--- src/rtl/dmem_arbiter.sv ---
// -----------------------------------------------------------------------------
// dmem_arbiter
//
// Two-requester arbiter in front of a single-port data memory. Arbitration is
// combinational: a requester is granted in the same cycle its req is high.
// Writes complete at the granting edge. Reads capture the combinational memory
// output at the granting edge and return it with a one-cycle rvalid pulse on
// the owning requester's port.
//
// Build option:
//   DMEM_ARB_RR_EN  defined   -> ties alternate round-robin (last_gnt pointer,
//                                m0 wins the first tie after reset)
//                   undefined -> m0 has fixed priority; m1 is forced through
//                                once it has waited 8 consecutive cycles
//
// Ports:
//   clk, rst                      clock, synchronous active-high reset
//   m0_req/m1_req                 access request (held until granted)
//   m0_we/m1_we                   1 = write, 0 = read
//   m0_addr/m1_addr               access address
//   m0_wdata/m1_wdata             write data
//   m0_gnt/m1_gnt                 combinational grant, at most one high
//   m0_rvalid/m1_rvalid           one-cycle read-data-valid pulse
//   m0_rdata/m1_rdata             read data, held between reads
//   mem_addr/mem_data_in          address / write data to the memory
//   mem_we/mem_re                 memory write / read strobes
//   mem_data_out                  combinational read data from the memory
// -----------------------------------------------------------------------------
module dmem_arbiter #(
    parameter int DATA_WIDTH = 32,
    parameter int ADDR_WIDTH = 4
) (
    input  logic                  clk,
    input  logic                  rst,
    input  logic                  m0_req,
    input  logic                  m0_we,
    input  logic [ADDR_WIDTH-1:0] m0_addr,
    input  logic [DATA_WIDTH-1:0] m0_wdata,
    input  logic                  m1_req,
    input  logic                  m1_we,
    input  logic [ADDR_WIDTH-1:0] m1_addr,
    input  logic [DATA_WIDTH-1:0] m1_wdata,
    output logic                  m0_gnt,
    output logic                  m1_gnt,
    output logic                  m0_rvalid,
    output logic [DATA_WIDTH-1:0] m0_rdata,
    output logic                  m1_rvalid,
    output logic [DATA_WIDTH-1:0] m1_rdata,
    output logic [ADDR_WIDTH-1:0] mem_addr,
    output logic [DATA_WIDTH-1:0] mem_data_in,
    output logic                  mem_we,
    output logic                  mem_re,
    input  logic [DATA_WIDTH-1:0] mem_data_out
);

    localparam logic [3:0] WAIT_MAX   = 4'hF;
    localparam logic [3:0] WAIT_LIMIT = 4'd8;

    logic                  gnt0;
    logic                  gnt1;
    logic                  starve0;
    logic                  starve1;
    logic [3:0]            wait0;
    logic [3:0]            wait1;
    logic                  rd_vld0_p1;
    logic                  rd_vld1_p1;
    logic [DATA_WIDTH-1:0] rd_data0_p1;
    logic [DATA_WIDTH-1:0] rd_data1_p1;
`ifdef DMEM_ARB_RR_EN
    logic                  last_gnt;   // 0 = m0 granted most recently, 1 = m1
`endif

    function automatic logic [3:0] sat_inc(input logic [3:0] v);
        return (v == WAIT_MAX) ? v : v + 4'd1;
    endfunction

    assign starve0 = (wait0 >= WAIT_LIMIT);
    assign starve1 = (wait1 >= WAIT_LIMIT);

    // Grant decision. A starved requester always takes a tie; under the
    // hold-until-granted contract only m1 in the fixed-priority build can
    // ever get there, but the check keeps the tie rule total in both builds.
    always_comb begin
        gnt0 = 1'b0;
        gnt1 = 1'b0;
        if (!rst) begin
            if (m0_req && !m1_req) begin
                gnt0 = 1'b1;
            end else if (m1_req && !m0_req) begin
                gnt1 = 1'b1;
            end else if (m0_req && m1_req) begin
                if (starve0 != starve1) begin
                    gnt0 = starve0;
                    gnt1 = starve1;
                end else begin
`ifdef DMEM_ARB_RR_EN
                    gnt0 = last_gnt;
                    gnt1 = ~last_gnt;
`else
                    gnt0 = 1'b1;
`endif
                end
            end
        end
    end

    assign m0_gnt = gnt0;
    assign m1_gnt = gnt1;

    // Memory-side mux: everything is zero on cycles without a grant.
    always_comb begin
        mem_addr    = '0;
        mem_data_in = '0;
        mem_we      = 1'b0;
        mem_re      = 1'b0;
        if (gnt0) begin
            mem_addr    = m0_addr;
            mem_data_in = m0_wdata;
            mem_we      = m0_we;
            mem_re      = ~m0_we;
        end else if (gnt1) begin
            mem_addr    = m1_addr;
            mem_data_in = m1_wdata;
            mem_we      = m1_we;
            mem_re      = ~m1_we;
        end
    end

    // Arbitration state: round-robin pointer and per-requester wait counters.
`ifdef DMEM_ARB_RR_EN
    always_ff @(posedge clk) begin
        if (rst) begin
            last_gnt <= 1'b1;
        end else if (gnt0) begin
            last_gnt <= 1'b0;
        end else if (gnt1) begin
            last_gnt <= 1'b1;
        end
    end
`endif

    always_ff @(posedge clk) begin
        if (rst) begin
            wait0 <= 4'd0;
            wait1 <= 4'd0;
        end else begin
            wait0 <= (m0_req && !gnt0) ? sat_inc(wait0) : 4'd0;
            wait1 <= (m1_req && !gnt1) ? sat_inc(wait1) : 4'd0;
        end
    end

    // ---- stage p0 -> p1: read data capture at the granting edge ----
    always_ff @(posedge clk) begin
        if (rst) begin
            rd_vld0_p1  <= 1'b0;
            rd_vld1_p1  <= 1'b0;
            rd_data0_p1 <= '0;
            rd_data1_p1 <= '0;
        end else begin
            rd_vld0_p1 <= gnt0 & ~m0_we;
            rd_vld1_p1 <= gnt1 & ~m1_we;
            if (gnt0 && !m0_we) begin
                rd_data0_p1 <= mem_data_out;
            end
            if (gnt1 && !m1_we) begin
                rd_data1_p1 <= mem_data_out;
            end
        end
    end

    // A reset arriving right after a read grant must cancel that read's
    // response in the same cycle, before the registers themselves clear.
    assign m0_rvalid = rd_vld0_p1 & ~rst;
    assign m1_rvalid = rd_vld1_p1 & ~rst;
    assign m0_rdata  = rst ? '0 : rd_data0_p1;
    assign m1_rdata  = rst ? '0 : rd_data1_p1;

endmodule

--- config.mk ---
export PLATFORM = ihp-sg13g2
export DESIGN_NAME = dmem_arbiter
export DESIGN_NICKNAME = d
export VERILOG_FILES = /design/src/rtl/dmem_arbiter.sv
export SDC_FILE = /design/constraint.sdc
export NUM_CORES = 1
export LEC_CHECK = 0
export ABC_AREA = 1
export BUFFER_PORTS_ARGS = -buffer_cell sg13g2_buf_2
export CORE_AREA = 20 20 158 161
export CTS_CLUSTER_SIZE = 8
export DETAILED_ROUTE_END_ITERATION = 10
export DIE_AREA = 0 0 178 181
export PLACE_DENSITY = 0.81
export SLEW_MARGIN = 0
export SYNTH_ARGS = -nofsm -noshare
export SYNTH_HDL_FRONTEND = slang
export SYNTH_SLANG_ARGS = --single-unit
export TNS_END_PERCENT = 1
--- constraint.sdc ---
create_clock -name clk -period 0.86 [get_ports clk]
set_input_delay 0.086 -clock clk [delete_from_list [all_inputs] [get_ports clk]]
set_output_delay 0.086 -clock clk [all_outputs]
set_load 0.02 [all_outputs]
--- ihp-sg13g2_excerpts/config.mk ---
# From ihp-sg13g2/config.mk (excerpt)
# A value set with ?= is a default, which the design's own settings replace.
export DONT_USE_CELLS += \
sg13g2_lgcp_1 \
sg13g2_sighold \
sg13g2_slgcp_1 \
sg13g2_dfrbp_2
export IO_PLACER_V ?= Metal2
export IO_PLACER_H ?= Metal3
export MIN_ROUTING_LAYER    ?= Metal2
export MAX_ROUTING_LAYER    ?= Metal5
--- ihp-sg13g2_excerpts/tech.lef ---
# From ihp-sg13g2/lef/sg13g2_tech.lef (excerpt)
LAYER Metal1
  TYPE ROUTING ;
  DIRECTION HORIZONTAL ;
  PITCH 0.42 ;
  WIDTH 0.16 ;
END Metal1
LAYER Metal2
  TYPE ROUTING ;
  DIRECTION VERTICAL ;
  PITCH 0.48 ;
  WIDTH 0.20 ;
END Metal2
LAYER Metal3
  TYPE ROUTING ;
  DIRECTION HORIZONTAL ;
  PITCH 0.42 ;
  WIDTH 0.20 ;
END Metal3
LAYER Metal4
  TYPE ROUTING ;
  DIRECTION VERTICAL ;
  PITCH 0.48 ;
  WIDTH 0.20 ;
END Metal4
LAYER Metal5
  TYPE ROUTING ;
  DIRECTION HORIZONTAL ;
  PITCH 0.42 ;
  WIDTH 0.20 ;
END Metal5
# From ihp-sg13g2/lef/sg13g2_stdcell.lef (excerpt)
SITE CoreSite
  CLASS CORE ;
  SIZE 0.48 BY 3.78 ;
END CoreSite
--- ihp-sg13g2_excerpts/setRC.tcl ---
# From ihp-sg13g2/setRC.tcl (excerpt)
# kohm/um and pF/um, for estimates until the routed wires are extracted.
set_layer_rc -layer Metal2 -resistance 2.53519E-03 -capacitance 1.69121E-04
set_layer_rc -layer Metal3 -resistance 1.54329E-03 -capacitance 1.82832E-04
set_layer_rc -layer Metal4 -resistance 6.31424E-04 -capacitance 1.66454E-04
set_layer_rc -layer Metal5 -resistance 6.84051E-04 -capacitance 8.57431E-05
set_wire_rc -signal -resistance 2.07259E-03 -capacitance 1.73072E-04
set_wire_rc -clock -resistance 2.48603E-03 -capacitance 1.44812E-04
--- ihp-sg13g2_excerpts/cells.lib ---
/* Excerpt of the cell library that the flow read, with its values unchanged. It holds, for a
   selection of cell families, the type with the most total area after synthesis. It also covers
   part of the worst setup path after layout. Delay tables are given for some arcs of that path, cut
   to the rows and columns near its slews and loads. Where several tables fit an arc's edges, the
   slowest sets its delay; tables that set no delay on this path are left out. Other cells,
   attributes and tables are omitted. */
/* ihp-sg13g2/lib/sg13g2_stdcell_typ_1p20V_25C.lib */
library (sg13g2_stdcell_typ_1p20V_25C) {
  delay_model : table_lookup;
  capacitive_load_unit (1,pf);
  leakage_power_unit : "1pW";
  time_unit : "1ns";
  voltage_unit : "1V";
  input_threshold_pct_fall : 50;
  input_threshold_pct_rise : 50;
  nom_temperature : 25;
  nom_voltage : 1.2;
  output_threshold_pct_fall : 50;
  output_threshold_pct_rise : 50;
  slew_lower_threshold_pct_fall : 20;
  slew_lower_threshold_pct_rise : 20;
  slew_upper_threshold_pct_fall : 80;
  slew_upper_threshold_pct_rise : 80;
  operating_conditions (sg13g2_stdcell_typ_1p20V_25C) {
    process : 1;
    temperature : 25;
    voltage : 1.2;
  }
  lu_table_template (TIMING_DELAY_7x7ds1) {
    variable_1 : input_net_transition;
    variable_2 : total_output_net_capacitance;
  }
  cell (sg13g2_buf_16) {
    area : 45.36;
    pin (X) {
      direction : "output";
      function : "A";
      timing () {
        related_pin : "A";
        timing_sense : positive_unate;
        timing_type : combinational;
        cell_fall (TIMING_DELAY_7x7ds1) {
          index_1 ("0.0186, 0.0966");
          index_2 ("0.001, 0.3744");
          values ( \
            "0.0631229, 0.12956", \
            "0.100157, 0.167888" \
          );
        }
      }
    }
    pin (A) {
      direction : "input";
      capacitance : 0.0170499;
    }
  }
  cell (sg13g2_buf_2) {
    area : 9.072;
    pin (X) {
      direction : "output";
      function : "A";
      timing () {
        related_pin : "A";
        timing_sense : positive_unate;
        timing_type : combinational;
        cell_fall (TIMING_DELAY_7x7ds1) {
          index_1 ("0.0186, 0.0966");
          index_2 ("0.001, 0.0468");
          values ( \
            "0.0610477, 0.122568", \
            "0.0973287, 0.160149" \
          );
        }
      }
    }
    pin (A) {
      direction : "input";
      capacitance : 0.00261926;
    }
  }
  cell (sg13g2_dfrbpq_1) {
    area : 48.9888;
    cell_leakage_power : 510.516;
    pin (Q) {
      direction : "output";
      function : "IQ";
    }
    pin (CLK) {
      direction : "input";
      capacitance : 0.00276968;
    }
    pin (D) {
      direction : "input";
      capacitance : 0.00141962;
    }
    pin (RESET_B) {
      direction : "input";
      capacitance : 0.00508666;
    }
    ff (IQ,IQN) {
      clear : "RESET_B'";
      clocked_on : "CLK";
      next_state : "D";
    }
  }
  cell (sg13g2_dfrbpq_2) {
    area : 50.8032;
    pin (Q) {
      direction : "output";
      function : "IQ";
      timing () {
        related_pin : "CLK";
        timing_sense : non_unate;
        timing_type : rising_edge;
        cell_fall (TIMING_DELAY_7x7ds1) {
          index_1 ("0.0186, 0.0966");
          index_2 ("0.001, 0.0468, 0.078");
          values ( \
            "0.166796, 0.229169, 0.264228", \
            "0.204373, 0.266674, 0.301771" \
          );
        }
      }
    }
    pin (CLK) {
      direction : "input";
      capacitance : 0.00277906;
    }
    pin (D) {
      direction : "input";
      capacitance : 0.00142328;
    }
    pin (RESET_B) {
      direction : "input";
      capacitance : 0.00513072;
    }
    ff (IQ,IQN) {
      clear : "RESET_B'";
      clocked_on : "CLK";
      next_state : "D";
    }
  }
  cell (sg13g2_inv_1) {
    area : 5.4432;
    cell_leakage_power : 63.0032;
    pin (Y) {
      direction : "output";
      function : "!(A)";
    }
    pin (A) {
      direction : "input";
      capacitance : 0.00286745;
    }
  }
  cell (sg13g2_inv_2) {
    area : 7.2576;
    pin (Y) {
      direction : "output";
      function : "!(A)";
      timing () {
        related_pin : "A";
        timing_sense : negative_unate;
        timing_type : combinational;
        cell_rise (TIMING_DELAY_7x7ds1) {
          index_1 ("0.0186, 0.0966");
          index_2 ("0.001, 0.0468, 0.078");
          values ( \
            "0.0178818, 0.0843021, 0.127549", \
            "0.0336635, 0.126716, 0.171697" \
          );
        }
      }
    }
    pin (A) {
      direction : "input";
      capacitance : 0.00567488;
    }
  }
  cell (sg13g2_inv_4) {
    area : 10.8864;
    pin (Y) {
      direction : "output";
      function : "!(A)";
      timing () {
        related_pin : "A";
        timing_sense : negative_unate;
        timing_type : combinational;
        cell_fall (TIMING_DELAY_7x7ds1) {
          index_1 ("0.0186, 0.0966, 0.174");
          index_2 ("0.001, 0.0936, 0.156");
          values ( \
            "0.0162646, 0.0721143, 0.106943", \
            "0.0319803, 0.117677, 0.155566", \
            "0.0399339, 0.151627, 0.196367" \
          );
        }
      }
    }
    pin (A) {
      direction : "input";
      capacitance : 0.0112211;
    }
  }
  cell (sg13g2_nand2_1) {
    area : 7.2576;
    cell_leakage_power : 81.2456;
    pin (Y) {
      direction : "output";
      function : "!(A*B)";
    }
    pin (A) {
      direction : "input";
      capacitance : 0.00288593;
    }
    pin (B) {
      direction : "input";
      capacitance : 0.00297812;
    }
  }
  cell (sg13g2_nand2_2) {
    area : 10.8864;
    pin (Y) {
      direction : "output";
      function : "!(A*B)";
      timing () {
        related_pin : "A";
        timing_sense : negative_unate;
        timing_type : combinational;
        cell_rise (TIMING_DELAY_7x7ds1) {
          index_1 ("0.0186, 0.0966, 0.174");
          index_2 ("0.001, 0.0468, 0.078");
          values ( \
            "0.0204448, 0.0866931, 0.130066", \
            "0.0389719, 0.129352, 0.17423", \
            "0.0479238, 0.162963, 0.213153" \
          );
        }
      }
    }
    pin (A) {
      direction : "input";
      capacitance : 0.00559162;
    }
    pin (B) {
      direction : "input";
      capacitance : 0.00571313;
    }
  }
  cell (sg13g2_nor2_2) {
    area : 10.8864;
    cell_leakage_power : 165.861;
    pin (Y) {
      direction : "output";
      function : "!(A+B)";
    }
    pin (A) {
      direction : "input";
      capacitance : 0.00580332;
    }
    pin (B) {
      direction : "input";
      capacitance : 0.00560432;
    }
  }
  cell (sg13g2_o21ai_1) {
    area : 9.072;
    cell_leakage_power : 126.64;
    pin (Y) {
      direction : "output";
      function : "!((A1+A2)*B1)";
      timing () {
        related_pin : "B1";
        timing_sense : negative_unate;
        timing_type : combinational;
        when : "(!A1 * A2)";
        cell_fall (TIMING_DELAY_7x7ds1) {
          index_1 ("0.0186, 0.0966");
          index_2 ("0.001, 0.0234, 0.039");
          values ( \
            "0.0305325, 0.125421, 0.189685", \
            "0.0513187, 0.164905, 0.230136" \
          );
        }
      }
    }
    pin (A1) {
      direction : "input";
      capacitance : 0.00337155;
    }
    pin (A2) {
      direction : "input";
      capacitance : 0.0033406;
    }
    pin (B1) {
      direction : "input";
      capacitance : 0.00320963;
    }
  }
}
# == Word level (Yosys, flattened, before mapping) ==
# Index checks and enable logic that the tools add are counted.
# totals
out_inout_bits,106
register_bits,74
elab_cells,57
# op_classes
reduce_logical,15
n_eq_ne,3
add_sub_neg,2
bitwise,9
mux,20
n_lt_le_gt_ge,2
# op_table
cell,n
2-to-1 mux 32 bit,4
2-to-1 mux 1 bit,14
"adder 4 x 1 -> 4 bit, second input constant",2
"equality test 4 bit, second input constant",2
">= comparator 4 bit, second input constant",2
2-to-1 mux 4 bit,2
logical AND 1 bit,7
zero test 1 bit,6
NOT 1 bit,5
AND 1 bit,4
OR reduction 2 bit,2
inequality test 1 bit,1

# == Depth between registers and ports, before layout ==
# depth
word_depth,11
mapped_depth,9
depth_no_buf,6

# == Least setup slack after synthesis ==
# OpenSTA, ideal clock, no wires.
# synth_path
path_type,register to output
from,register wait0[3]
to,output mem_data_in[25]
n_path_buf,3
path_slack_ps,-61
arrival_ps,835
path_stages_with_launch,9
required_ps,774
path_cell_list,dfrbpq_1 inv_2 nand2_1 nand2_1 buf_2 nand2_1 buf_4 buf_4 o21ai_1
# synth_between
elab_chain_len,9
# synth_lines
item,line,source
start: declaration,63,logic [3:0] wait0;
start signal: assignment,147,wait0 <= (m0_req && !gnt0) ? sat_inc(wait0) : 4'd0;
>= comparator 4 bit *,77,assign starve0 = (wait0 >= WAIT_LIMIT);
inequality test 1 bit,92,if (starve0 != starve1) begin
2-to-1 mux 1 bit,92,
2-to-1 mux 1 bit,91,end else if (m0_req && m1_req) begin
2-to-1 mux 1 bit,89,end else if (m1_req && !m0_req) begin
2-to-1 mux 1 bit,87,if (m0_req && !m1_req) begin
2-to-1 mux 1 bit,86,if (!rst) begin
2-to-1 mux 32 bit,121,end else if (gnt1) begin
2-to-1 mux 32 bit *,116,if (gnt0) begin
end: declaration,50,"output logic [DATA_WIDTH-1:0] mem_data_in,"
# Every way passes the cells marked *; elsewhere a longest branch is shown, timed or not.

# == Worst setup path after layout ==
# layout_path
from,register wait0[3]
to,output mem_data_in[6]
# The elaborated chain is that of the path after synthesis.

# == Cells and area after synthesis, for the excerpt's cell types ==
# synth_cell_usage
lib_cell,n,area_um2
dfrbpq_1,74,3625.2
nand2_1,138,1001.5
nor2_2,59,642.3
inv_1,108,587.9
o21ai_1,38,344.7
buf_2,10,90.7
nand2_2,1,10.9
inv_2,1,7.3
types not in the excerpt (13),232,2280.7
all cells,661,8591.2

# == Slew, load and delay along the final worst setup path ==
# With extracted wires. A load is pins plus wire; the timer also models wire resistance, so a delay can differ from the table's value at that load.
# layout_launch
path_type,register to output
launch_clk_at_ns,0.3321
# layout_arcs
lib_cell,arc,edge_in_out,input_wire_delay_ns,input_slew_ns,fanout,load_cap_pF,cell_delay_ns,out_arrival_ns
dfrbpq_2,CLK->Q,rise->fall,0.0000,0.0335,2,0.0105,0.1868,0.5189
inv_2,A->Y,fall->rise,0.0001,0.0297,2,0.0128,0.0381,0.5571
nand3_1,B->Y,rise->fall,0.0002,0.0340,2,0.0142,0.1391,0.6964
nand2_2,A->Y,fall->rise,0.0002,0.1380,2,0.0152,0.0758,0.7725
inv_4,A->Y,rise->fall,0.0001,0.0598,2,0.0297,0.0466,0.8192
buf_16,A->X,fall->fall,0.0003,0.0348,7,0.0730,0.0832,0.9027
buf_16,A->X,fall->fall,0.0014,0.0292,8,0.0558,0.0775,0.9816
nand2_2,A->Y,fall->rise,0.0014,0.0261,1,0.0077,0.0322,1.0152
o21ai_1,B1->Y,rise->fall,0.0001,0.0292,1,0.0068,0.0587,1.0740
buf_2,A->X,fall->fall,0.0001,0.0590,1,0.0234,0.1100,1.1841
# layout_path_end
arrival_ns,1.1844
required_ns,0.7740
path_slack_ns,-0.4104

==> parameters.txt <==
Parameter                              Value

Timing
  Period utilisation layout    148%
  Post-layout minimum cycle time    1270 ps
  Final Max Tran Viols    0
  RSZ-0062 raised after global routing    yes
  Final setup TNS    -21240 ps
  Upper clock frequency limit    787 MHz
  Actual transition at the worst max-transition pin    193 ps
  Max transition margin    92.3%
  Setup-violating endpoint count in the final report    108
  Worst Slack Setup Final    -410 ps
  Pins over their fanout limit    1
  Post-Route Skew    4.96 ps
  Count of final hold-check violations    0

Clock tree
  Longest Clk Path Bufs    2
  Number of buffers created by CTS    17
  CTS Sinks    74
  Worst skew pair latency    340 ps
  Clock tree from TritonCTS    built
  Clock transition time at the flip-flop clock pins of the worst setup and hold paths    30 ps
  Max H-tree Level    4
  Master cell of the clock root buffer    buf_4

GRT
  Number of global-route vias before repair    5144
  First-pass GRT wire length    34700 um
  Sum of overflow across all layers after global routing    0
  GRT Resource Usage Total    9.58%
  Antenna violations before repair    0
  Pin count of the biggest net entering global routing    17

Finish
  Count of antenna diodes in the layout    0
  Leading cell type in the layout, fill and taps excluded    buf_2
  Sequential cell area in the final layout    0.00368 sq mm
  Highest-count cells in the layout ignoring fill and taps    buf_2, inv_1, nand2_1
  Layout-stage area growth over the synthesis result    55.4%
  Multi-input gate area in the final layout    0.00413 sq mm
  Share of layout cells above drive strength 1    48.8%
  # fillers    887
  Total Nets Final    1138

Placed design
  Final estimated routing congestion in global placement    0.552
  Detailed placement HPWL    19100 um
  Port Buffer Count    215

Synth
  Yosys reg bits    74
  Sequential element share of the synthesized area    42.2%
  Number of warnings issued by yosys    1
  Netlist Area Pre-Place    0.00859 sq mm
  Count of different cell masters after synthesis    21
  Syn Inst Count    661
  Average size of a mapped cell    13.0 sq um

Drt
  Antenna violation net count after detailed routing    0
  Iter 0 DRT Violations    329
  Wire length per cell after detailed routing    23.4 um
  Vias after detailed routing    5211
  Remaining routing DRC violations    0
  DRT Pass-1 Iters    5
  Average via count per standard cell    5.01
  Wire length reported by the detailed router    24300 um

Die
  Tapcell count    0
  Overall die height    181 um
  Area of the placeable core    0.0187 sq mm
  Die W    178 um
  Site Rows    36
  Die area    0.0322 sq mm
  Number of top-level pins    216
  Effective utilization at floorplan    45.8%

Job
  Number of violations of the max-capacitance limit    0

Setup path
  Critical path fanouts, max    8
  Startpoint type of the worst setup path    flop
  Kind of end point of the critical path    primary output
  Critical path arrival    1180 ps
  Highest cell delay on the worst timing path    190 ps
  WP data required    770 ps
  Worst path cell trace    inv_2, nand3_1, nand2_2, inv_4, buf_16, buf_16, nand2_2, o21ai_1, buf_2
  Kind of critical path    reg -> out
  CP max stage cell    dfrbpq_2

Hold path
  Worst Hold Class    in -> reg

Status
  Status    finished with violations
  Violated checks    max-fanout violations, negative setup slack

Pwr
  Power density relative to cell area    662 mW/mm^2
  Total power    8.83 mW
  Static leakage    455 nW
  VDD IR max    22.0 mV
final timing paths:
kind	slack, ps	depth (start not counted)	endpoint	startpoint
max	-410	9	mem_data_in[6]	wait0[3]
min	10	3	rd_vld0_p1	m0_we
max reg2reg	-140	10	rd_data1_p1[16]	wait0[3]
min reg2reg	300	1	wait0[0]	wait0[0]
flip-flops by register name (all words and copies together), names as in the netlist:
register and count:
rd_vld0_p1 1, rd_data1_p1 32, rd_vld1_p1 1, rd_data0_p1 32
wait1 4, wait0 4
cells in the mapped netlist (all sizes together):
| cell type | instances | area share, % |
|---|---|---|
| a21oi | 8 | 0.84 |
| buf | 51 | 6.6 |
| dfrbpq | 74 | 42 |
| inv | 109 | 6.9 |
| nand2 | 139 | 12 |
| nand2b | 1 | 0.11 |
| nand3 | 5 | 0.53 |
| nand4 | 64 | 8.1 |
| nor2 | 99 | 11 |
| nor2b | 68 | 7.3 |
| o21ai | 38 | 4.0 |
| tiehi | 1 | 0.084 |
| xnor2 | 2 | 0.34 |
| xor2 | 2 | 0.34 |
repair_timing:
action                     in CTS  in global routing
gates resized for setup        47                140
gates cloned                    0                  0
setup buffers                   3                  4
hold buffers                    0                  0
setup endpoints to repair     121                170
pin swaps                       2                  2
final cells by class:
class	count	share of cell area, %
clock buffer	25	3.37
tie	74	4.02
timing repair buffer	326	29.2
clock inverter	6	0.245
sequential	74	27.6
inverter	109	4.66
multi-input combinational	426	30.9
cells by family after synthesis:
kind of cell | Yosys count | share of synthesized area, %
AOI/OAI and AO/OA | 46 | 4.86
other | 1 | 0.0845
buffers and inverters | 160 | 13.5
and+or+nand+nor | 376 | 38.6
DFF | 74 | 42.2
xor gates and xnor gates | 4 | 0.676
per-stage QoR:
stage	setup WS (ps)	utilization (%)	instances	hold slack, ps	area (sq um)
global route	-480	71.2	1040	0.834	13300
floorplan	-31.4	-	734	212	9160
finish	-410	71.2	1040	14.9	13300
global placement	-71.1	63.2	1000	291	11800
CTS	-387	66.9	1036	12.4	12500
detailed placement	-204	63.2	1002	298	11900
critical path, delay by kind of cell, from the launching register on:
kind | cells | cell delay, ps
AO/OA/AOI/OAI | 1 | 60
buffers and inverters | 5 | 360
flip-flops | 1 | 190
AND/OR/NAND/NOR | 3 | 250
power by group:
| part | internal [mW] | total (mW) | switching, mW |
|---|---|---|---|
| clock network | 1.53 | 2.53 | 0.998 |
| registers | 4.83 | 4.88 | 0.0454 |
| logic | 0.710 | 1.42 | 0.714 |
per-layer routing:
| layer | part of all wire (%) | wire length (um) | vias up | global-route usage [%] |
|---|---|---|---|---|
| Metal5 | 0 | 0 | - | 0 |
| Metal4 | 4.3 | 1050 | 0 | 0 |
| Metal3 | 39 | 9560 | 159 | 14.3 |
| Metal2 | 56 | 13700 | 2281 | 25.2 |
| Metal1 | - | - | 2771 | - |
Note: power is estimated with default switching activity, not from simulation.
